Note: the PDK is modified. The flow below ran on ASAP7 with modified .lib files, in which the cells' delays, pin capacitances and power were randomly rescaled. The results are therefore not those of the original ASAP7. The other PDK files (.lef, .gds, wire RC) are unchanged.

==> src/rtl/activation_if.sv <==
// activation_if: valid/ready input and output streams of the activation stage
interface activation_if #(
  parameter int LANES = 4,
  parameter int DW    = 32
);
  logic                  in_valid;
  logic                  in_ready;
  logic [LANES*DW-1:0]   in_data;
  logic [1:0]            in_mode;
  logic [DW-2:0]         in_max;
  logic                  out_valid;
  logic                  out_ready;
  logic [LANES*DW-1:0]   out_data;
  modport slave (
    input  in_valid, in_data, in_mode, in_max, out_ready,
    output in_ready, out_valid, out_data
  );
  modport master (
    output in_valid, in_data, in_mode, in_max, out_ready,
    input  in_ready, out_valid, out_data
  );
endinterface

==> src/rtl/activation_unit.sv <==
// activation_unit: two-stage per-lane bypass/ReLU/leaky/clamp activation with negative-lane counter
module activation_unit #(
  parameter int LANES      = 4,
  parameter int DW         = 32,
  parameter int LEAK_SHIFT = 3,
  parameter int CW         = 16
) (
  input  logic          clk,
  input  logic          rst,
  activation_if.slave   bus,
  input  logic          stat_clr,
  output logic [CW-1:0] neg_count
);
  localparam int NW = $clog2(LANES + 1);
  localparam int SW = (CW > NW ? CW : NW) + 1;
  logic                s1_valid_q;
  logic [LANES*DW-1:0] s1_data_q;
  logic [1:0]          s1_mode_q;
  logic [DW-2:0]       s1_max_q;
  logic                s2_valid_q;
  logic [LANES*DW-1:0] s2_data_q;
  logic [LANES*DW-1:0] res_d;
  logic [CW-1:0]       cnt_q;
  logic [CW-1:0]       cnt_d;
  logic [SW-1:0]       negs_d;
  logic [SW-1:0]       sum_d;
  logic                adv;
  logic                accept;
  // leaky shift kept in its own signed assignment so the arithmetic shift is not turned logical
  function automatic logic [DW-1:0] act(input logic signed [DW-1:0] x, input logic [1:0] m,
                                        input logic [DW-2:0] mx);
    logic signed [DW-1:0] lim;
    logic signed [DW-1:0] lk;
    lim = {1'b0, mx};
    lk  = x >>> LEAK_SHIFT;
    act = (m == 2'b00) ? x :
          x[DW-1]      ? ((m == 2'b10) ? lk : '0) :
          (m == 2'b11 && x > lim) ? lim : x;
  endfunction
  assign adv          = !s2_valid_q || bus.out_ready;
  assign bus.in_ready = !rst && (!s1_valid_q || adv);
  assign accept       = bus.in_valid && bus.in_ready;
  assign bus.out_valid = s2_valid_q;
  assign bus.out_data  = s2_data_q;
  assign neg_count     = cnt_q;
  always_comb begin
    res_d  = '0;
    negs_d = '0;
    for (int i = 0; i < LANES; i++) begin
      res_d[i*DW +: DW] = act(s1_data_q[i*DW +: DW], s1_mode_q, s1_max_q);
      negs_d = negs_d + SW'(bus.in_data[i*DW + DW - 1]);
    end
    sum_d = SW'(cnt_q) + negs_d;
    cnt_d = (sum_d > SW'({CW{1'b1}})) ? '1 : sum_d[CW-1:0];
  end
  always_ff @(posedge clk) begin
    if (rst) begin
      s1_valid_q <= 1'b0;
      s1_data_q  <= '0;
      s1_mode_q  <= '0;
      s1_max_q   <= '0;
      s2_valid_q <= 1'b0;
      s2_data_q  <= '0;
      cnt_q      <= '0;
    end else begin
      if (adv) begin
        s2_valid_q <= s1_valid_q;
        if (s1_valid_q) s2_data_q <= res_d;
      end
      if (!s1_valid_q || adv) s1_valid_q <= bus.in_valid;
      if (accept) begin
        s1_data_q <= bus.in_data;
        s1_mode_q <= bus.in_mode;
        s1_max_q  <= bus.in_max;
      end
      if (stat_clr) cnt_q <= '0;
      else if (accept && bus.in_mode != 2'b00) cnt_q <= cnt_d;
    end
  end
endmodule
==> src/flat_wrapper.sv <==
// flat-port wrapper written by rule: the top's interface ports become plain ports
module activation_unit_flat 
#(
  parameter int LANES      = 4,
  parameter int DW         = 32,
  parameter int LEAK_SHIFT = 3,
  parameter int CW         = 16
)
  (clk, rst, stat_clr, neg_count, bus_in_valid, bus_in_data, bus_in_mode, bus_in_max, bus_out_ready, bus_in_ready, bus_out_valid, bus_out_data);
  activation_if #(.LANES(LANES), .DW(DW)) bus_i ();
  input  logic clk;
  input  logic rst;
  input  logic stat_clr;
  output logic [CW-1:0] neg_count;
  input wire logic [$bits(bus_i.in_valid)-1:0] bus_in_valid;
  input wire logic [$bits(bus_i.in_data)-1:0] bus_in_data;
  input wire logic [$bits(bus_i.in_mode)-1:0] bus_in_mode;
  input wire logic [$bits(bus_i.in_max)-1:0] bus_in_max;
  input wire logic [$bits(bus_i.out_ready)-1:0] bus_out_ready;
  output wire logic [$bits(bus_i.in_ready)-1:0] bus_in_ready;
  output wire logic [$bits(bus_i.out_valid)-1:0] bus_out_valid;
  output wire logic [$bits(bus_i.out_data)-1:0] bus_out_data;
  assign bus_i.in_valid = bus_in_valid;
  assign bus_i.in_data = bus_in_data;
  assign bus_i.in_mode = bus_in_mode;
  assign bus_i.in_max = bus_in_max;
  assign bus_i.out_ready = bus_out_ready;
  assign bus_in_ready = bus_i.in_ready;
  assign bus_out_valid = bus_i.out_valid;
  assign bus_out_data = bus_i.out_data;
  activation_unit #(.LANES(LANES), .DW(DW), .LEAK_SHIFT(LEAK_SHIFT), .CW(CW)) u_core (.clk(clk), .rst(rst), .bus(bus_i), .stat_clr(stat_clr), .neg_count(neg_count));
endmodule
==> config.mk <==
export PLATFORM = asap7
export DESIGN_NAME = activation_unit_flat
export DESIGN_NICKNAME = d
export VERILOG_FILES = /design/src/rtl/activation_if.sv /design/src/rtl/activation_unit.sv /design/src/flat_wrapper.sv
export SDC_FILE = /design/constraint.sdc
export NUM_CORES = 1
export LEC_CHECK = 0
export BC_NLDM_LIB_FILES = /design/modified/asap7sc7p5t_AO_RVT_FF_nldm_211120.lib /design/modified/asap7sc7p5t_INVBUF_RVT_FF_nldm_220122.lib /design/modified/asap7sc7p5t_OA_RVT_FF_nldm_211120.lib /design/modified/asap7sc7p5t_SIMPLE_RVT_FF_nldm_211120.lib /design/modified/asap7sc7p5t_SEQ_RVT_FF_nldm_220123.lib
export BUFFER_PORTS_ARGS = -buffer_cell BUFx2_ASAP7_75t_R
export CAP_MARGIN = 40
export CORE_ASPECT_RATIO = 0.5
export CORE_MARGIN = 1.2
export CORE_UTILIZATION = 55
export CORNER = BC
export CTS_CLUSTER_DIAMETER = 5
export DETAILED_ROUTE_END_ITERATION = 12
export PLACE_DENSITY = 0.76
export SLEW_MARGIN = 20
export SYNTH_ARGS = -nofsm -noshare
export SYNTH_HDL_FRONTEND = slang
export SYNTH_SLANG_ARGS = --single-unit
==> constraint.sdc <==
# times in ps, capacitances in fF
create_clock -name clk -period 560 [get_ports clk]
set_input_delay 0 -clock clk [delete_from_list [all_inputs] [get_ports clk]]
set_output_delay 0 -clock clk [all_outputs]
set_load 2 [all_outputs]
==> asap7_excerpts/config.mk <==
# Excerpt of asap7/config.mk
# A value set with ?= is a default, which the design's own settings replace.
export DONT_USE_CELLS          = *x1p*_ASAP7* *xp*_ASAP7*
export DONT_USE_CELLS          += SDF* ICG*
export IO_PLACER_H             ?= M4
export IO_PLACER_V             ?= M5
export MIN_ROUTING_LAYER       ?= M2
export MIN_CLK_ROUTING_LAYER   ?= M4
export MAX_ROUTING_LAYER       ?= M7
==> asap7_excerpts/tech.lef <==
# Excerpt of asap7/lef/asap7_tech_1x_201209.lef
LAYER M2
  TYPE ROUTING ;
  DIRECTION HORIZONTAL ;
  WIDTH 0.018 ;
  PITCH 0.045 0.036 ;
END M2
LAYER M3
  TYPE ROUTING ;
  DIRECTION VERTICAL ;
  PITCH 0.036 ;
  WIDTH 0.018 ;
END M3
LAYER M4
  TYPE ROUTING ;
  DIRECTION HORIZONTAL ;
  PITCH 0.048 ;
  WIDTH 0.024 ;
END M4
LAYER M5
  TYPE ROUTING ;
  DIRECTION VERTICAL ;
  PITCH 0.048 ;
  WIDTH 0.024 ;
END M5
LAYER M6
  TYPE ROUTING ;
  DIRECTION HORIZONTAL ;
  PITCH 0.064 ;
  WIDTH 0.032 ;
END M6
LAYER M7
  TYPE ROUTING ;
  DIRECTION VERTICAL ;
  PITCH 0.064 ;
  WIDTH 0.032 ;
  TYPE ROUTING ;
  DIRECTION VERTICAL ;
END M7
# Excerpt of asap7/lef/asap7sc7p5t_28_R_1x_220121a.lef
SITE asap7sc7p5t
  CLASS CORE ;
  SIZE 0.054 BY 0.270 ;
END asap7sc7p5t
==> asap7_excerpts/setRC.tcl <==
# Excerpt of asap7/setRC.tcl
# Resistance in kohm and capacitance in fF, per um of wire. Final timing uses extracted values instead.
set_layer_rc -layer M2 -resistance 4.62311E-02 -capacitance 1.84542E-01
set_layer_rc -layer M3 -resistance 3.63251E-02 -capacitance 1.53955E-01
set_layer_rc -layer M4 -resistance 2.03083E-02 -capacitance 1.89434E-01
set_layer_rc -layer M5 -resistance 1.93005E-02 -capacitance 1.71593E-01
set_layer_rc -layer M6 -resistance 1.18619E-02 -capacitance 1.76146E-01
set_layer_rc -layer M7 -resistance 1.25311E-02 -capacitance 1.47030E-01
set_wire_rc -signal -resistance 3.23151E-02 -capacitance 1.73323E-01
set_wire_rc -clock -resistance 5.13971E-02 -capacitance 1.44549E-01
==> asap7_excerpts/modified/cells.lib <==
/* Modified .lib (not the original ASAP7 values) */
/* Excerpt of the modified library that the flow read. It holds, for a selection of cell families,
   the type with the most instances after synthesis of the first run. It also covers part of the
   worst setup path after synthesis of the first run. Delay tables are given for some arcs of that
   path, cut to the rows and columns near its slews and loads. Where several tables fit an arc's
   edges, the slowest sets its delay; tables that set no delay on this path are left out. The other
   tables are samples, cut to their first index points. All files have the units and conditions of
   the first. Everything else is left out. */
/* /design/modified/asap7sc7p5t_AO_RVT_FF_nldm_211120.lib (modified) */
library (asap7sc7p5t_AO_RVT_FF_nldm_211120) {
  delay_model : table_lookup;
  capacitive_load_unit (1,ff);
  leakage_power_unit : "1pW";
  time_unit : "1ps";
  voltage_unit : "1V";
  nom_voltage : 0.77;
  lu_table_template (delay_template_7x7_x1) {
    variable_1 : input_net_transition;
    variable_2 : total_output_net_capacitance;
  }
  power_lut_template (power_template_7x7_x1) {
    variable_1 : input_transition_time;
    variable_2 : total_output_net_capacitance;
  }
  cell (AO21x1_ASAP7_75t_R) {
    area : 0.08748;
    leakage_power () {
      value : 54.13;
    }
    pin (Y) {
      direction : output;
      function : "(A1 * A2) + (B)";
      timing () {
        related_pin : "A1";
        timing_sense : positive_unate;
        timing_type : combinational;
        cell_rise (delay_template_7x7_x1) {
          index_1 ("5, 10, 20");
          index_2 ("0.72, 1.44");
          values ( \
            "9.59829, 11.369", \
            "10.2817, 12.0553", \
            "11.4133, 13.2193" \
          );
        }
      }
      internal_power () {
        related_pin : "B";
        when : "(!A1 * !A2)";
        rise_power (power_template_7x7_x1) {
          index_1 ("5, 10");
          index_2 ("0.72, 1.44");
          values ( \
            "0.0946679, 0.0991215", \
            "0.0901223, 0.093787" \
          );
        }
      }
    }
    pin (A1) {
      direction : input;
      capacitance : 0.700609;
    }
    pin (A2) {
      direction : input;
      capacitance : 0.716615;
    }
    pin (B) {
      direction : input;
      capacitance : 0.716943;
    }
  }
}
/* /design/modified/asap7sc7p5t_INVBUF_RVT_FF_nldm_220122.lib (modified) */
library (asap7sc7p5t_INVBUF_RVT_FF_nldm_211120) {
  lu_table_template (delay_template_7x7_x1) {
    variable_1 : input_net_transition;
    variable_2 : total_output_net_capacitance;
  }
  cell (BUFx2_ASAP7_75t_R) {
    area : 0.0729;
    leakage_power () {
      value : 49.5778;
    }
    pin (Y) {
      direction : output;
      function : "A";
    }
    pin (A) {
      direction : input;
      capacitance : 0.594353;
    }
  }
  cell (BUFx6f_ASAP7_75t_R) {
    area : 0.1458;
    pin (Y) {
      direction : output;
      function : "A";
      timing () {
        related_pin : "A";
        timing_sense : positive_unate;
        timing_type : combinational;
        cell_rise (delay_template_7x7_x1) {
          index_1 ("10, 20");
          index_2 ("2.88, 5.76, 11.52");
          values ( \
            "7.78067, 8.81163, 10.588", \
            "9.32714, 10.3701, 12.1541" \
          );
        }
      }
    }
    pin (A) {
      direction : input;
      capacitance : 1.37315;
    }
  }
  cell (INVx1_ASAP7_75t_R) {
    area : 0.04374;
    leakage_power () {
      value : 27.0714;
    }
    pin (Y) {
      direction : output;
      function : "!A";
      timing () {
        related_pin : "A";
        timing_sense : negative_unate;
        timing_type : combinational;
        cell_rise (delay_template_7x7_x1) {
          index_1 ("5, 10, 20, 40");
          index_2 ("0.72, 1.44, 2.88, 5.76");
          values ( \
            "3.4492, 4.76071, 7.32886, 12.3942", \
            "4.43076, 5.87751, 8.43409, 13.5258", \
            "5.81985, 7.74158, 10.7698, 15.8642", \
            "7.76034, 10.3088, 14.3653, 20.5078" \
          );
        }
      }
    }
    pin (A) {
      direction : input;
      capacitance : 0.950365;
    }
  }
}
/* /design/modified/asap7sc7p5t_OA_RVT_FF_nldm_211120.lib (modified) */
library (asap7sc7p5t_OA_RVT_FF_nldm_211120) {
  lu_table_template (delay_template_7x7_x1) {
    variable_1 : input_net_transition;
    variable_2 : total_output_net_capacitance;
  }
  power_lut_template (power_template_7x7_x1) {
    variable_1 : input_transition_time;
    variable_2 : total_output_net_capacitance;
  }
  cell (OA21x2_ASAP7_75t_R) {
    area : 0.10206;
    leakage_power () {
      value : 71.0358;
    }
    pin (Y) {
      direction : output;
      function : "(A1 * B) + (A2 * B)";
      timing () {
        related_pin : "A1";
        timing_sense : positive_unate;
        timing_type : combinational;
        cell_rise (delay_template_7x7_x1) {
          index_1 ("5, 10");
          index_2 ("1.44, 2.88");
          values ( \
            "12.1507, 14.1166", \
            "13.286, 15.2525" \
          );
        }
      }
      internal_power () {
        related_pin : "B";
        when : "(!A1 * A2)";
        rise_power (power_template_7x7_x1) {
          index_1 ("5, 10, 20");
          index_2 ("1.44, 2.88, 5.76");
          values ( \
            "0.19899, 0.208199, 0.218461", \
            "0.193583, 0.202181, 0.212988", \
            "0.189224, 0.195377, 0.199166" \
          );
        }
      }
    }
    pin (A1) {
      direction : input;
      capacitance : 0.630724;
    }
    pin (A2) {
      direction : input;
      capacitance : 0.66146;
    }
    pin (B) {
      direction : input;
      capacitance : 0.649047;
    }
  }
}
/* /design/modified/asap7sc7p5t_SIMPLE_RVT_FF_nldm_211120.lib (modified) */
library (asap7sc7p5t_SIMPLE_RVT_FF_nldm_250407) {
  lu_table_template (delay_template_7x7) {
    variable_1 : input_net_transition;
    variable_2 : total_output_net_capacitance;
  }
  cell (AND2x2_ASAP7_75t_R) {
    area : 0.08748;
    cell_leakage_power : 89.5617;
    leakage_power () {
      value : 89.5617;
    }
    pin (Y) {
      direction : output;
      function : "(A * B)";
      timing () {
        related_pin : "B";
        timing_sense : positive_unate;
        timing_type : combinational;
        cell_rise (delay_template_7x7) {
          index_1 ("5, 10");
          index_2 ("1.44, 2.88, 5.76");
          values ( \
            "9.31366, 10.921, 13.6845", \
            "10.2447, 11.8451, 14.6172" \
          );
        }
      }
    }
    pin (A) {
      direction : input;
      capacitance : 0.780427;
    }
    pin (B) {
      direction : input;
      capacitance : 0.796275;
    }
  }
  cell (FAx1_ASAP7_75t_R) {
    area : 0.20412;
    pin (CON) {
      direction : output;
      function : "(!A * !B) + (!A * !CI) + (!B * !CI)";
      timing () {
        related_pin : "A";
        timing_sense : negative_unate;
        timing_type : combinational;
        when : "(!B * CI)";
        cell_fall (delay_template_7x7) {
          index_1 ("5, 10");
          index_2 ("0.72, 1.44, 2.88");
          values ( \
            "9.93238, 12.5557, 17.7445", \
            "10.9, 13.5303, 18.7293" \
          );
        }
      }
    }
    pin (SN) {
      direction : output;
      function : "(A * B * !CI) + (A * !B * CI) + (!A * B * CI) + (!A * !B * !CI)";
    }
    pin (A) {
      direction : input;
      capacitance : 2.04328;
    }
    pin (B) {
      direction : input;
      capacitance : 2.24198;
    }
    pin (CI) {
      direction : input;
      capacitance : 1.65129;
    }
  }
  cell (MAJx2_ASAP7_75t_R) {
    area : 0.13122;
    cell_leakage_power : 139.002;
    leakage_power () {
      value : 139.002;
    }
    pin (Y) {
      direction : output;
      function : "(A * B) + (A * C) + (B * C)";
    }
    pin (A) {
      direction : input;
      capacitance : 0.660089;
    }
    pin (B) {
      direction : input;
      capacitance : 1.2507;
    }
    pin (C) {
      direction : input;
      capacitance : 1.07706;
    }
  }
  cell (NAND2x1_ASAP7_75t_R) {
    area : 0.08748;
    cell_leakage_power : 58.4182;
    leakage_power () {
      value : 58.4182;
    }
    pin (Y) {
      direction : output;
      function : "(!A) + (!B)";
      timing () {
        related_pin : "A";
        timing_sense : negative_unate;
        timing_type : combinational;
        cell_rise (delay_template_7x7) {
          index_1 ("5, 10, 20");
          index_2 ("0.72, 1.44, 2.88");
          values ( \
            "6.20395, 7.80576, 10.9194", \
            "7.51518, 9.12656, 12.2614", \
            "9.83544, 11.7527, 15.0112" \
          );
        }
      }
    }
    pin (A) {
      direction : input;
      capacitance : 1.25162;
    }
    pin (B) {
      direction : input;
      capacitance : 1.25344;
    }
  }
  cell (NOR2x1_ASAP7_75t_R) {
    area : 0.08748;
    cell_leakage_power : 25.2301;
    leakage_power () {
      value : 25.2301;
    }
    pin (Y) {
      direction : output;
      function : "(!A * !B)";
      timing () {
        related_pin : "B";
        timing_sense : negative_unate;
        timing_type : combinational;
        cell_rise (delay_template_7x7) {
          index_1 ("10, 20, 40");
          index_2 ("2.88, 5.76, 11.52");
          values ( \
            "8.74216, 13.6634, 23.4074", \
            "10.8031, 15.7488, 25.512", \
            "13.8185, 19.8595, 29.7765" \
          );
        }
      }
    }
    pin (A) {
      direction : input;
      capacitance : 1.19838;
    }
    pin (B) {
      direction : input;
      capacitance : 1.21461;
    }
  }
  cell (OR3x1_ASAP7_75t_R) {
    area : 0.08748;
    cell_leakage_power : 61.1576;
    leakage_power () {
      value : 61.1576;
    }
    pin (Y) {
      direction : output;
      function : "(A) + (B) + (C)";
    }
    pin (A) {
      direction : input;
      capacitance : 0.627547;
    }
    pin (B) {
      direction : input;
      capacitance : 0.58866;
    }
    pin (C) {
      direction : input;
      capacitance : 0.620417;
    }
  }
  cell (OR4x1_ASAP7_75t_R) {
    area : 0.10206;
    pin (Y) {
      direction : output;
      function : "(A) + (B) + (C) + (D)";
      timing () {
        related_pin : "D";
        timing_sense : positive_unate;
        timing_type : combinational;
        cell_fall (delay_template_7x7) {
          index_1 ("5, 10, 20");
          index_2 ("0.72, 1.44, 2.88, 5.76");
          values ( \
            "25.2226, 28.0715, 32.7315, 40.5758", \
            "26.0097, 28.8565, 33.5115, 41.3552", \
            "27.5008, 30.3555, 35.0103, 42.8397" \
          );
        }
      }
    }
    pin (A) {
      direction : input;
      capacitance : 0.630653;
    }
    pin (B) {
      direction : input;
      capacitance : 0.589099;
    }
    pin (C) {
      direction : input;
      capacitance : 0.587841;
    }
    pin (D) {
      direction : input;
      capacitance : 0.605225;
    }
  }
  cell (XNOR2x2_ASAP7_75t_R) {
    area : 0.16038;
    cell_leakage_power : 160.54;
    leakage_power () {
      value : 160.54;
    }
    pin (Y) {
      direction : output;
      function : "(A * B) + (!A * !B)";
      timing () {
        related_pin : "A";
        timing_sense : non_unate;
        timing_type : combinational;
        cell_rise (delay_template_7x7) {
          index_1 ("5, 10");
          index_2 ("1.44, 2.88, 5.76");
          values ( \
            "18.0397, 20.0123, 23.5539", \
            "19.0449, 21.0222, 24.5603" \
          );
        }
      }
    }
    pin (A) {
      direction : input;
      capacitance : 1.56925;
    }
    pin (B) {
      direction : input;
      capacitance : 1.47079;
    }
  }
}
/* /design/modified/asap7sc7p5t_SEQ_RVT_FF_nldm_220123.lib (modified) */
library (asap7sc7p5t_SEQ_RVT_FF_nldm_220123) {
  lu_table_template (delay_template_7x7) {
    variable_1 : input_net_transition;
    variable_2 : total_output_net_capacitance;
  }
  power_lut_template (passive_power_template_7x1) {
    variable_1 : input_transition_time;
  }
  cell (DFFHQNx1_ASAP7_75t_R) {
    area : 0.2916;
    leakage_power () {
      value : 143.163;
    }
    pin (QN) {
      direction : output;
      function : "IQN";
      timing () {
        related_pin : "CLK";
        timing_sense : non_unate;
        timing_type : rising_edge;
        cell_fall (delay_template_7x7) {
          index_1 ("5, 10, 20");
          index_2 ("0.72, 1.44");
          values ( \
            "17.0771, 18.9682", \
            "17.8854, 19.7781", \
            "19.3243, 21.2175" \
          );
        }
      }
    }
    pin (CLK) {
      direction : input;
      capacitance : 0.689053;
      internal_power () {
        when : "(!D * !QN)";
        fall_power (passive_power_template_7x1) {
          index_1 ("5, 10, 20");
          values ( \
            "0.562052, 0.557515, 0.553478" \
          );
        }
      }
    }
    pin (D) {
      direction : input;
      capacitance : 0.820182;
    }
    ff (IQN,IQNN) {
      clocked_on : "CLK";
      next_state : "!D";
    }
  }
}
# results with the modified .lib
Yosys cells after proc, flatten, opt, wreduce, memory -nomap -nowiden
Cells that the tools add are included.
- flip-flop bits (word level): 307
- logic and storage cells: 51
- add/subtract/negate cells: 4
- $lt $le $gt $ge: 5
- equal/unequal tests: 2
- mux-type cells: 17
- reductions and logical operators: 16
- operators with widths (cell ; number):
    $mux 32 ; 12
    $gt 32x32->1 ; 4
    $mux 31 ; 4
    $add 17x1->17 ; 2
    $add 16x17->17 ; 1
    $gt 17x16->1 const B ; 1
    $mux 16 ; 1
    $logic_and 1x1->1 ; 7
    $eq 2x2->1 const B ; 2
    $logic_not 1->1 ; 3
    $add 1x1->2 ; 1
    $logic_not 2->1 ; 1
    $logic_or 1x1->1 ; 2
    $reduce_and 2->1 ; 1
    $reduce_bool 2->1 ; 1
    $reduce_or 2->1 ; 1

Depth between registers and ports, before layout
Gate-level depths: netlist of the first run.
- word-level depth: 6
- depth in mapped cells: 15
- depth with buffers taken out: 13

Worst setup path before layout of the first run
Ideal clock, no wire load.
- kind: reg2reg
- start point: register u_core.cnt_q[0] (netlist: u_core.neg_count[0])
- end point: register u_core.cnt_q[3] (netlist: u_core.neg_count[3])
- setup time: 7.9 ps
- data arrival time: 293.6 ps
- setup slack: 258.5 ps
- stages on the path, launching flop included: 16
- buffers on the path: 2
- period minus slack after synthesis: 301.5 ps
- cell sequence: DFFHQNx1 > INVx1 > FAx1 > INVx1 > AND2x2 > FAx1 > INVx1 > FAx1 > OR4x1 > OR3x2 > OR3x1 > BUFx3 > OR4x1 > NOR2x1 > BUFx6f > OA21x2
- longest elaborated chain between the ends: 3
- RTL lines (item ; RTL line ; text):
    start: declaration ; activation_unit.sv:23 ; logic [CW-1:0] cnt_q;
    start signal: assignment ; activation_unit.sv:77 ; else if (accept && bus.in_mode != 2'b00) cnt_q <= cnt_d;
    $add 16x17->17 * ; activation_unit.sv:53 ; sum_d = SW'(cnt_q) + negs_d;
    $gt 17x16->1 ; activation_unit.sv:54 ; cnt_d = (sum_d > SW'({CW{1'b1}})) ? '1 : sum_d[CW-1:0];
    $mux 16 * ; activation_unit.sv:54 ;
Mark *: on every way between the ends. The rest lies on a longest branch, timed or not.
A chain may end at the register's enable or synchronous reset.

Worst setup path after layout of the first run
- start point: register u_core.cnt_q[0] (netlist: u_core.neg_count[0])
- end point: register u_core.cnt_q[1] (netlist: u_core.neg_count[1])
Same word-level chain as after synthesis.

Cells and area after synthesis of the first run, for the excerpt's cell types
- cells by type (cell type ; number ; area of all instances (um^2)):
    AO21x1 ; 325 ; 28.431
    DFFHQNx1 ; 307 ; 89.521
    INVx1 ; 281 ; 12.291
    BUFx2 ; 262 ; 19.100
    OA21x2 ; 258 ; 26.331
    AND2x2 ; 117 ; 10.235
    NAND2x1 ; 117 ; 10.235
    XNOR2x2 ; 73 ; 11.708
    OR3x1 ; 71 ; 6.211
    NOR2x1 ; 46 ; 4.024
    MAJx2 ; 11 ; 1.443
    OR4x1 ; 9 ; 0.919
    FAx1 ; 3 ; 0.612
    BUFx6f ; 2 ; 0.292
    other types (28) ; 573 ; 76.589
    all cells ; 2455 ; 297.942

Cell delays on the worst setup path before layout of the first run
Ideal clock, no wire load.
- kind: reg2reg
- launch clock arrival: 0.0 ps
- arc by arc (cell type ; pins ; transitions ; input slew (ps) ; output load (fF) ; cell delay (ps)):
    DFFHQNx1 ; CLK to QN ; rise to fall ; 0.0 ; 0.95 ; 16.9
    INVx1 ; A to Y ; fall to rise ; 7.6 ; 4.94 ; 11.5
    FAx1 ; B to SN ; rise to fall ; 20.7 ; 2.28 ; 44.2
    INVx1 ; A to Y ; fall to rise ; 34.5 ; 0.80 ; 7.5
    AND2x2 ; B to Y ; rise to rise ; 8.9 ; 2.04 ; 10.7
    FAx1 ; A to CON ; rise to fall ; 6.5 ; 0.95 ; 11.1
    INVx1 ; A to Y ; fall to rise ; 17.7 ; 1.65 ; 7.7
    FAx1 ; CI to CON ; rise to fall ; 9.7 ; 2.43 ; 17.2
    OR4x1 ; C to Y ; fall to fall ; 29.1 ; 3.05 ; 36.8
    OR3x2 ; C to Y ; fall to fall ; 21.5 ; 3.82 ; 31.4
    OR3x1 ; C to Y ; fall to fall ; 16.1 ; 0.71 ; 21.4
    BUFx3 ; A to Y ; fall to fall ; 8.5 ; 6.86 ; 11.3
    OR4x1 ; D to Y ; fall to fall ; 8.9 ; 2.44 ; 31.9
    NOR2x1 ; B to Y ; fall to rise ; 18.4 ; 3.90 ; 12.2
    BUFx6f ; A to Y ; rise to rise ; 18.1 ; 6.22 ; 10.2
    OA21x2 ; A1 to Y ; rise to rise ; 6.0 ; 0.82 ; 11.5
- data arrival time: 293.6 ps
- data required time: 552.1 ps
- setup slack: 258.5 ps

# results with the modified .lib
==> results of run 1 <==
## metal layers
| layer | vias to the layer above | track usage, % | routed length (um) |
|---|---|---|---|
| M1 | 10500 | - | - |
| M2 | 15000 | 34.7 | 2870 |
| M3 | 3140 | 33.0 | 4910 |
| M4 | 646 | 4.99 | 1540 |
| M5 | 18 | 4.91 | 589 |
| M6 | 0 | 0.229 | 41 |
| M7 | - | 0 | 0 |
## cell families after synthesis
logic type,count (synthesis),synth area share (%)
simple gates,445,13.3
compound gates,1057,40.7
fa+ha+maj,14,0.690
xor+xnor,84,4.52
flops,307,30.0
buf+inv,548,10.7
## state kept, by name, summed over array words and instances (netlist names)
name and flops:
u_core.s1_max_q 31, u_core.neg_count 16, u_core.s1_valid_q 1, u_core.bus.out_valid 1
u_core.bus.out_data 128, u_core.s1_mode_q 2, u_core.s1_data_q 128
## worst max-delay path: stages, from the launching register on
cell,delay [ps]
DFFHQNx1,19
INVx1,10
FAx1,46
INVx1,9
AND2x2,11
FAx1,11
INVx1,8
FAx1,19
OR4x1,38
OR3x2,32
OR3x1,40
OR4x1,37
NOR2x1,23
OA21x2,19
## through the flow
stage / total power, uW / utilization, % / instances / hold WS (ps) / setup slack, ps
finish: 2770 / 72.7 / 3552 / -0.936 / 225
global route: 2820 / 72.7 / 3552 / -0.842 / 216
CTS: 2690 / 69.1 / 3297 / -11.7 / 227
detailed placement: 1650 / 58.6 / 2685 / 13.6 / 225
global placement: 1620 / 57.8 / 2670 / 13.5 / 222
floorplan: 1510 / - / 2455 / 6.61 / 258
## power groups by stage
| stage | Sequential, uW | Combinational [uW] | Clock [uW] |
|---|---|---|---|
| after floorplan | 783 | 731 | 0 |
| after global routing | 860 | 956 | 1000 |
| after detailed placement | 867 | 779 | 0 |
| after CTS | 856 | 867 | 969 |
| final | 859 | 930 | 985 |
| after global placement | 866 | 759 | 0 |
## area by class of cell
class | instances | share of cell area [%]
clock buffers | 40 | 2.87
clock inverters | 21 | 1.23
inverters | 282 | 3.20
multi-input cells | 1600 | 45.7
flip-flops and latches | 307 | 23.1
well taps | 151 | 1.14
repair buffers | 1151 | 22.7
## cells in the final DEF, fill, tap and decap left out, types with 46 or more instances in the layout
cell         n
AND2x2     117
AND3x1      48
AO21x1     325
AO32x1      55
BUFx2     1114
DFFHQNx1   307
INVx1      281
NAND2x1    115
NOR2x1      46
OA211x2    114
OA21x2     258
OAI21x1     49
OAI22x1     70
OR3x1       70
XNOR2x2     73
## cell usage after synthesis (all sizes together) (11+ instances only)
cell type	instances
AND4	15
AOI221	28
XNOR2	73
AND3	48
MAJ	11
AND2	117
NAND2	117
XOR2	11
OAI22	70
BUF	266
OA31	34
AO221	41
AO21	325
DFFHQN	307
OR3	72
OAI21	49
INV	282
NOR2	46
AOI22	19
OA211	114
AO32	55
AO22	27
OR2	16
AOI21	16
OA21	258
## repair_timing
action	CTS	global route
gates resized for setup	0	0
hold endpoints to repair	179	133
hold buffers	551	252
## path summary, 6_finish.rpt
check / start / depth (start not counted) / endpoint / slack [ps]
worst max register to register: u_core.neg_count[0] / 13 / u_core.neg_count[1] / 225
worst min-delay path: bus_in_data[9] / 6 / u_core.s1_data_q[9] / -0.9
worst max-delay path: u_core.neg_count[0] / 13 / u_core.neg_count[1] / 225
worst min register to register: u_core.bus.out_data[104] / 1 / u_core.bus.out_data[104] / 20
==> flow_summary.toml, run 1 <==
[sta]
skew_ps = 6.35
worstMarginPinSlew_ps = 208
finalSetupTns_ps = 0
finalSetupViolations = 0
fin_crit_ps = 335
max-slew-margin-rel_pct = 35.2
hold_violations = 2
holdWs_ps = -0.936
max_freq_mhz = 2990
drv_slew = 0
fin_crit_sh_pct = 59.8
rsz0062_at_grt = "no"

[power_and_ir_drop]
pwr-share-clk_pct = 35.5
p_int_uw = 1600
leakage_uw = 0.176
p_sw_uw = 1170
powerDensity_mw_per_mm2 = 7170
swShare_pct = 42.2
seqPwrFrac_pct = 31.0
peakVddDrop_mv = 4.08
power_frac_comb_pct = 33.5

[floorplanning]
die_w_um = 35.3
initial_core_util_pct = 56.0
die_h_um = 18.9
die_area_um2 = 666
placement_rows = 60
io_pins = 312
core_um2 = 532

[clock_network]
clk_latency_ps = 44
h-tree-depth = 2
cts.sinks = 307
cts_setup_buffers = 0
cts_tree = "done"
clk_pin_slew_ps = 10
clk_path_buf_depth = 3
cts_made_buffers = 34
root_buffer = "BUFx8"

[global_route]
grt_pass1_wl_um = 13700
grt_util_all_layers_pct = 16.0
gr-total-overflow = 0
grt_pass1_vias = 25200
grt_max_degree = 100

[status]
outcome = "finished with violations"
violations = "hold timing"

[layout]
n_fill_cell = 2371
final_nets = 3545
drive_gt1_share_pct = 54.8
num_antenna_cells = 0
multi_input_area_um2 = 177
syn_to_final_growth_pct = 29.8
final_area_um2 = 387
seqCellArea_um2 = 89.5

[worst_setup_path]
critPathLaunchType = "flip-flop"
worst_setup_path_end_kind = "flip-flop"
cp.required_ps = 593
crit_fanout = 14
crit_type = "flip-flop to flip-flop"
cp_data_arrival_time_ps = 368

[detailed_routing]
ant_nets = 0
dr.pass1.iters = 4
routed_via_density = 8.25
wirelength_um = 9950
drc = 0
drt_iter0_markers = 873
post_drt_wl_per_cell_um = 2.80
vias = 29300

[yosys]
synth-main-ff-cell = "DFFHQNx1"
async_flop_share_pct = 0
yosysTopAreaCell = "DFFHQNx1"
seq_area_frac_synth_pct = 30.0
synth_area_um2 = 298
synth_seq_cells = 307
synth.net_count = 2624
ys_types = 42
synthCells = 2455
synth_area_leaders = "DFFHQNx1 (30%), AO21x1 (9.5%), OA21x2 (8.8%)"
syn_area_per_cell_um2 = 0.121
yosys_warnings = 1
netlist.area_leader.share_pct = 30.0

[place]
hpwl_um = 5990
io_buffers = 311
gp_congestion = 0.613
place_area_um2 = 312

[hold_path]
min_path_type = "input port to flip-flop"

[job]
drv_cap = 0
Power figures use the tool's default switching activity.
==> inputs of run 2 (changes only) <==
==> constraint.sdc (replaced) <==
# times in ps, capacitances in fF
create_clock -name clk -period 320 [get_ports clk]
set_input_delay 0 -clock clk [delete_from_list [all_inputs] [get_ports clk]]
set_output_delay 0 -clock clk [all_outputs]
set_load 2 [all_outputs]
# results with the modified .lib
==> flow_summary.toml, run 2 (synthesized netlist as in run 1, its figures left out) <==
[job]
drv_cap = 0

[sta]
drv_slew = 0
finalSetupViolations = 0
fin_crit_ps = 304
rsz0062_at_grt = "no"
holdWs_ps = -8.15
skew_ps = 15.3
finalSetupTns_ps = 0
hold_violations = 9
max_freq_mhz = 3290
fin_crit_sh_pct = 94.9
max-slew-margin-rel_pct = 13.8
worstMarginPinSlew_ps = 276

[worst_setup_path]
cp_data_arrival_time_ps = 350
crit_type = "flip-flop to flip-flop"
worst_setup_path_end_kind = "flip-flop"
cp_slowest_cell = "OR4x1"
cp_top_family = "simple AND/OR/NAND/NOR gates"
crit_buf_inv = 5
cp.required_ps = 366
slowest_delay_ps = 38
critPathLaunchType = "flip-flop"
crit_path_cell_trace = "INVx1 > FAx1 > BUFx3 > INVx1 > AND2x2 > FAx1 > INVx1 > FAx1 > OR4x1 > OR3x2 > OR3x1 > OR4x1 > NOR2x1 > OA21x2 > BUFx2"
crit_fanout = 14

[detailed_routing]
wirelength_um = 10400
post_drt_wl_per_cell_um = 2.78
ant_nets = 0
wl_m2_um = 2790
vias = 30600
drc = 0
wl_m4_um = 1730
m3WireLength_um = 5150
dr.pass1.iters = 5
routed_via_density = 8.21
drt_iter0_markers = 912

[global_route]
grt_util_all_layers_pct = 15.6
grt_max_degree = 115
grt_pass1_vias = 24800
grt_pass1_wl_um = 13400
gr-total-overflow = 0

[clock_network]
cts_tree = "done"
h-tree-depth = 1
clk_latency_ps = 56
clk_path_buf_depth = 3
cts.sinks = 307
clk_pin_slew_ps = 22
root_buffer = "BUFx8"
cts_made_buffers = 30

[floorplanning]
initial_core_util_pct = 56.0
die_area_um2 = 666
placement_rows = 60
die_w_um = 35.3
die_h_um = 18.9
io_pins = 312
core_um2 = 532

[layout]
n_fill_cell = 2228
syn_to_final_growth_pct = 33.2
stdcell_count = 3725
final_common_cell = "BUFx2"
seqCellArea_um2 = 89.5
num_antenna_cells = 0
mostFrequentLayoutCells = "BUFx2 (1262), AO21x1 (325), DFFHQNx1 (307)"
drive_gt1_share_pct = 57.0
multi_input_area_um2 = 177
final_nets = 3721

[status]
outcome = "finished with violations"
violations = "hold timing"

[hold_path]
min_path_type = "input port to flip-flop"

[power_and_ir_drop]
leakage_uw = 0.179
peakVddDrop_mv = 8.22
powerDensity_mw_per_mm2 = 12000

[place]
gp_congestion = 0.622
io_buffers = 311
hpwl_um = 5990
place_inst = 2718
[run 2: cell types whose count changed in the layout (fill, tap and decap cells not counted), sizes merged]
cell | before | now
BUF | 1191 | 1363
CKINVDC | 12 | 10
INV | 291 | 294
[run 2: routing by layer]
| metal | part of all wire (%) | vias to the layer above | GRT usage, % |
|---|---|---|---|
| M7 | 0.097 | - | 0.0336 |
| M6 | 0.34 | 6 | 0 |
| M5 | 6.2 | 29 | 3.91 |
| M4 | 17 | 656 | 5.32 |
| M3 | 50 | 3554 | 32.4 |
| M2 | 27 | 15500 | 34.1 |
| M1 | - | 10800 | - |
[run 2: layout make-up]
| type | instances | share of cell area, % |
|---|---|---|
| Sequential cell | 307 | 22.6 |
| Tap cell | 151 | 1.11 |
| Clock buffer | 32 | 2.40 |
| Clock inverter | 22 | 1.07 |
| Inverter | 282 | 3.12 |
| Timing Repair Buffer | 1331 | 25.2 |
| Multi-Input combinational cell | 1600 | 44.5 |
[run 2: power breakdown]
group,internal (uW),total (uW),switching [uW]
Clock,687,1590,905
Combinational,799,1710,909
Sequential,1240,1470,225
[run 2: worst paths after layout]
kind / cells past startpoint / startpoint / to / slack (ps)
setup / recovery: 15 / u_core.neg_count[0] / u_core.neg_count[0] / 16
hold / removal: 7 / bus_in_data[5] / u_core.s1_data_q[5] / -8
setup reg to reg: 15 / u_core.neg_count[0] / u_core.neg_count[0] / 16
hold reg to reg: 1 / u_core.bus.out_data[109] / u_core.bus.out_data[109] / 20
[run 2: timing repair]
item	CTS	global route
hold endpoints to repair	189	147
resized for setup	0	0
hold buffers	556	395
setup buffers	0	0
[run 2: worst min-delay path: stages]
cell,delay (ps)
BUFx2,6
BUFx2,7
BUFx2,7
BUFx2,7
BUFx2,7
OA21x2,12
BUFx2,8
[run 2: stage by stage]
stage / total power [uW] / setup WS [ps] / area, um^2 / util, % / hold slack (ps)
floorplan: 2650 / 18.5 / 298 / - / 6.61
global placement: 2860 / 19.1 / 312 / 58.6 / 13.5
detailed placement: 2880 / 15.0 / 313 / 58.9 / 13.6
CTS: 4570 / 16.4 / 367 / 69.1 / -20.6
global route: 4840 / 7.10 / 397 / 74.6 / -3.62
finish: 4770 / 16.2 / 397 / 74.6 / -8.15
==> inputs of run 3 (changes only) <==
--- a/config.mk
+++ b/config.mk
@@ -8,13 +8,15 @@
 export BC_NLDM_LIB_FILES = /design/modified/asap7sc7p5t_AO_RVT_FF_nldm_211120.lib /design/modified/asap7sc7p5t_INVBUF_RVT_FF_nldm_220122.lib /design/modified/asap7sc7p5t_OA_RVT_FF_nldm_211120.lib /design/modified/asap7sc7p5t_SIMPLE_RVT_FF_nldm_211120.lib /design/modified/asap7sc7p5t_SEQ_RVT_FF_nldm_220123.lib
 export BUFFER_PORTS_ARGS = -buffer_cell BUFx2_ASAP7_75t_R
 export CAP_MARGIN = 40
+export CELL_PAD_IN_SITES_DETAIL_PLACEMENT = 0
+export CELL_PAD_IN_SITES_GLOBAL_PLACEMENT = 1
 export CORE_ASPECT_RATIO = 0.5
 export CORE_MARGIN = 1.2
-export CORE_UTILIZATION = 55
+export CORE_UTILIZATION = 46
 export CORNER = BC
 export CTS_CLUSTER_DIAMETER = 5
 export DETAILED_ROUTE_END_ITERATION = 12
-export PLACE_DENSITY = 0.76
+export PLACE_DENSITY = 0.81
 export SLEW_MARGIN = 20
 export SYNTH_ARGS = -nofsm -noshare
 export SYNTH_HDL_FRONTEND = slang
# results with the modified .lib
==> flow_summary.toml, run 3 (synthesized netlist as in run 1, its figures left out) <==
[sta]
holdWs_ps = -0.239
drv_slew = 0
hold_violations = 1
fin_crit_ps = 305
worstMarginPinSlew_ps = 299
finalSetupTns_ps = 0
skew_ps = 5.86
max-slew-margin-rel_pct = 6.50
fin_crit_sh_pct = 95.3
rsz0062_at_grt = "no"
finalSetupViolations = 0
worst_slack_ps = 15.0
max_freq_mhz = 3280

[layout]
num_antenna_cells = 0
final_nets = 3603
n_fill_cell = 3214
final_common_cell = "BUFx2"
syn_to_final_growth_pct = 30.6
mostFrequentLayoutCells = "BUFx2 (1132), AO21x1 (325), DFFHQNx1 (307)"
drive_gt1_share_pct = 55.6
final_area_um2 = 389

[clock_network]
cts.sinks = 307
h-tree-depth = 2
cts_made_buffers = 37
clk_latency_ps = 45
postCtsHoldBufs = 562
clk_path_buf_depth = 3
cts_tree = "done"
cts_resized = 0
root_buffer = "BUFx8"
cts_setup_buffers = 0
clk_pin_slew_ps = 7

[detailed_routing]
post_drt_wl_per_cell_um = 2.70
vias = 28800
ant_nets = 0
dr.pass1.iters = 4
drt_iter0_markers = 721
wirelength_um = 9780
routed_via_density = 7.95
drc = 0

[global_route]
gr-total-overflow = 0
grt_pass1_vias = 25100
grt_max_degree = 108
grt_util_all_layers_pct = 13.8
grt_pass1_wl_um = 13700

[worst_setup_path]
crit_fanout = 14
crit_path_cell_trace = "INVx1 > FAx1 > BUFx3 > INVx1 > AND2x2 > FAx1 > INVx1 > FAx1 > OR4x1 > OR3x2 > OR3x1 > OR4x1 > NOR2x1 > OA21x2 > BUFx2"
cp_slowest_cell = "OR4x1"
cp_data_arrival_time_ps = 343
worst_setup_path_end_kind = "flip-flop"
crit_type = "flip-flop to flip-flop"
cp.required_ps = 358
critPathLaunchType = "flip-flop"
slowest_delay_ps = 38

[status]
outcome = "finished with violations"
violations = "hold timing"

[floorplanning]
die_area_um2 = 783
die_h_um = 20.4
die_w_um = 38.4
initial_core_util_pct = 46.6
placement_rows = 66
core_um2 = 640
io_pins = 312

[hold_path]
min_path_type = "input port to flip-flop"

[place]
gp_congestion = 0.601
hpwl_um = 6270
io_buffers = 311
detailedPlace.worstSlack_ps = 15.1
place_area_um2 = 314

[power_and_ir_drop]
peakVddDrop_mv = 4.97
leakage_uw = 0.177
powerDensity_mw_per_mm2 = 12500

[job]
drv_cap = 0
run 3: critical path: cells and delay by family, from the launching register on:
family	cells	cell delay (ps)
compound gates	1	17
fa+ha+maj	3	58
buf+inv	5	38
flops	1	19
simple gates	6	162
run 3: final cells by class:
cell class                 instances  area, um^2  share of cell area [%]
multi-input combinational       1600         177                    45.4
inverter                         282        12.4                    3.18
timing repair buffer            1206        90.7                    23.3
sequential                       307        89.5                    23.0
tap                              166        4.84                    1.24
clock buffer                      38        11.2                    2.88
clock inverter                    29        3.91                    1.00
run 3: path summary, 6_finish.rpt:
kind,endpoint,slack [ps],startpoint,cells past startpoint
min reg2reg,u_core.bus.out_data[111],20,u_core.bus.out_data[111],1
max reg2reg,u_core.neg_count[13],15,u_core.neg_count[0],15
max,u_core.neg_count[13],15,u_core.neg_count[0],15
min,u_core.s1_data_q[63],-0.2,bus_in_data[63],6
run 3: power by group:
group | internal (uW) | switching [uW] | total [uW]
sequential | 1250 | 217 | 1470
clock | 799 | 943 | 1740
combinational | 778 | 876 | 1650
run 3: layer usage:
layer	vias up	global-route usage, %	wire (um)
M1	10600	-	-
M2	15300	30.3	3240
M3	2461	29.1	4830
M4	455	4.03	1260
M5	10	3.07	423
M6	0	0.290	28
M7	-	0	0
run 3: stage by stage:
stage | hold slack (ps) | instances | utilization, % | total power (uW)
floorplan | 6.61 | 2455 | - | 2650
global placement | 13.5 | 2735 | 48.9 | 2880
detailed placement | 13.6 | 2738 | 49.0 | 2890
CTS | -12.9 | 3367 | 57.8 | 4750
global route | -0.578 | 3628 | 60.8 | 4970
finish | -0.239 | 3628 | 60.8 | 4860
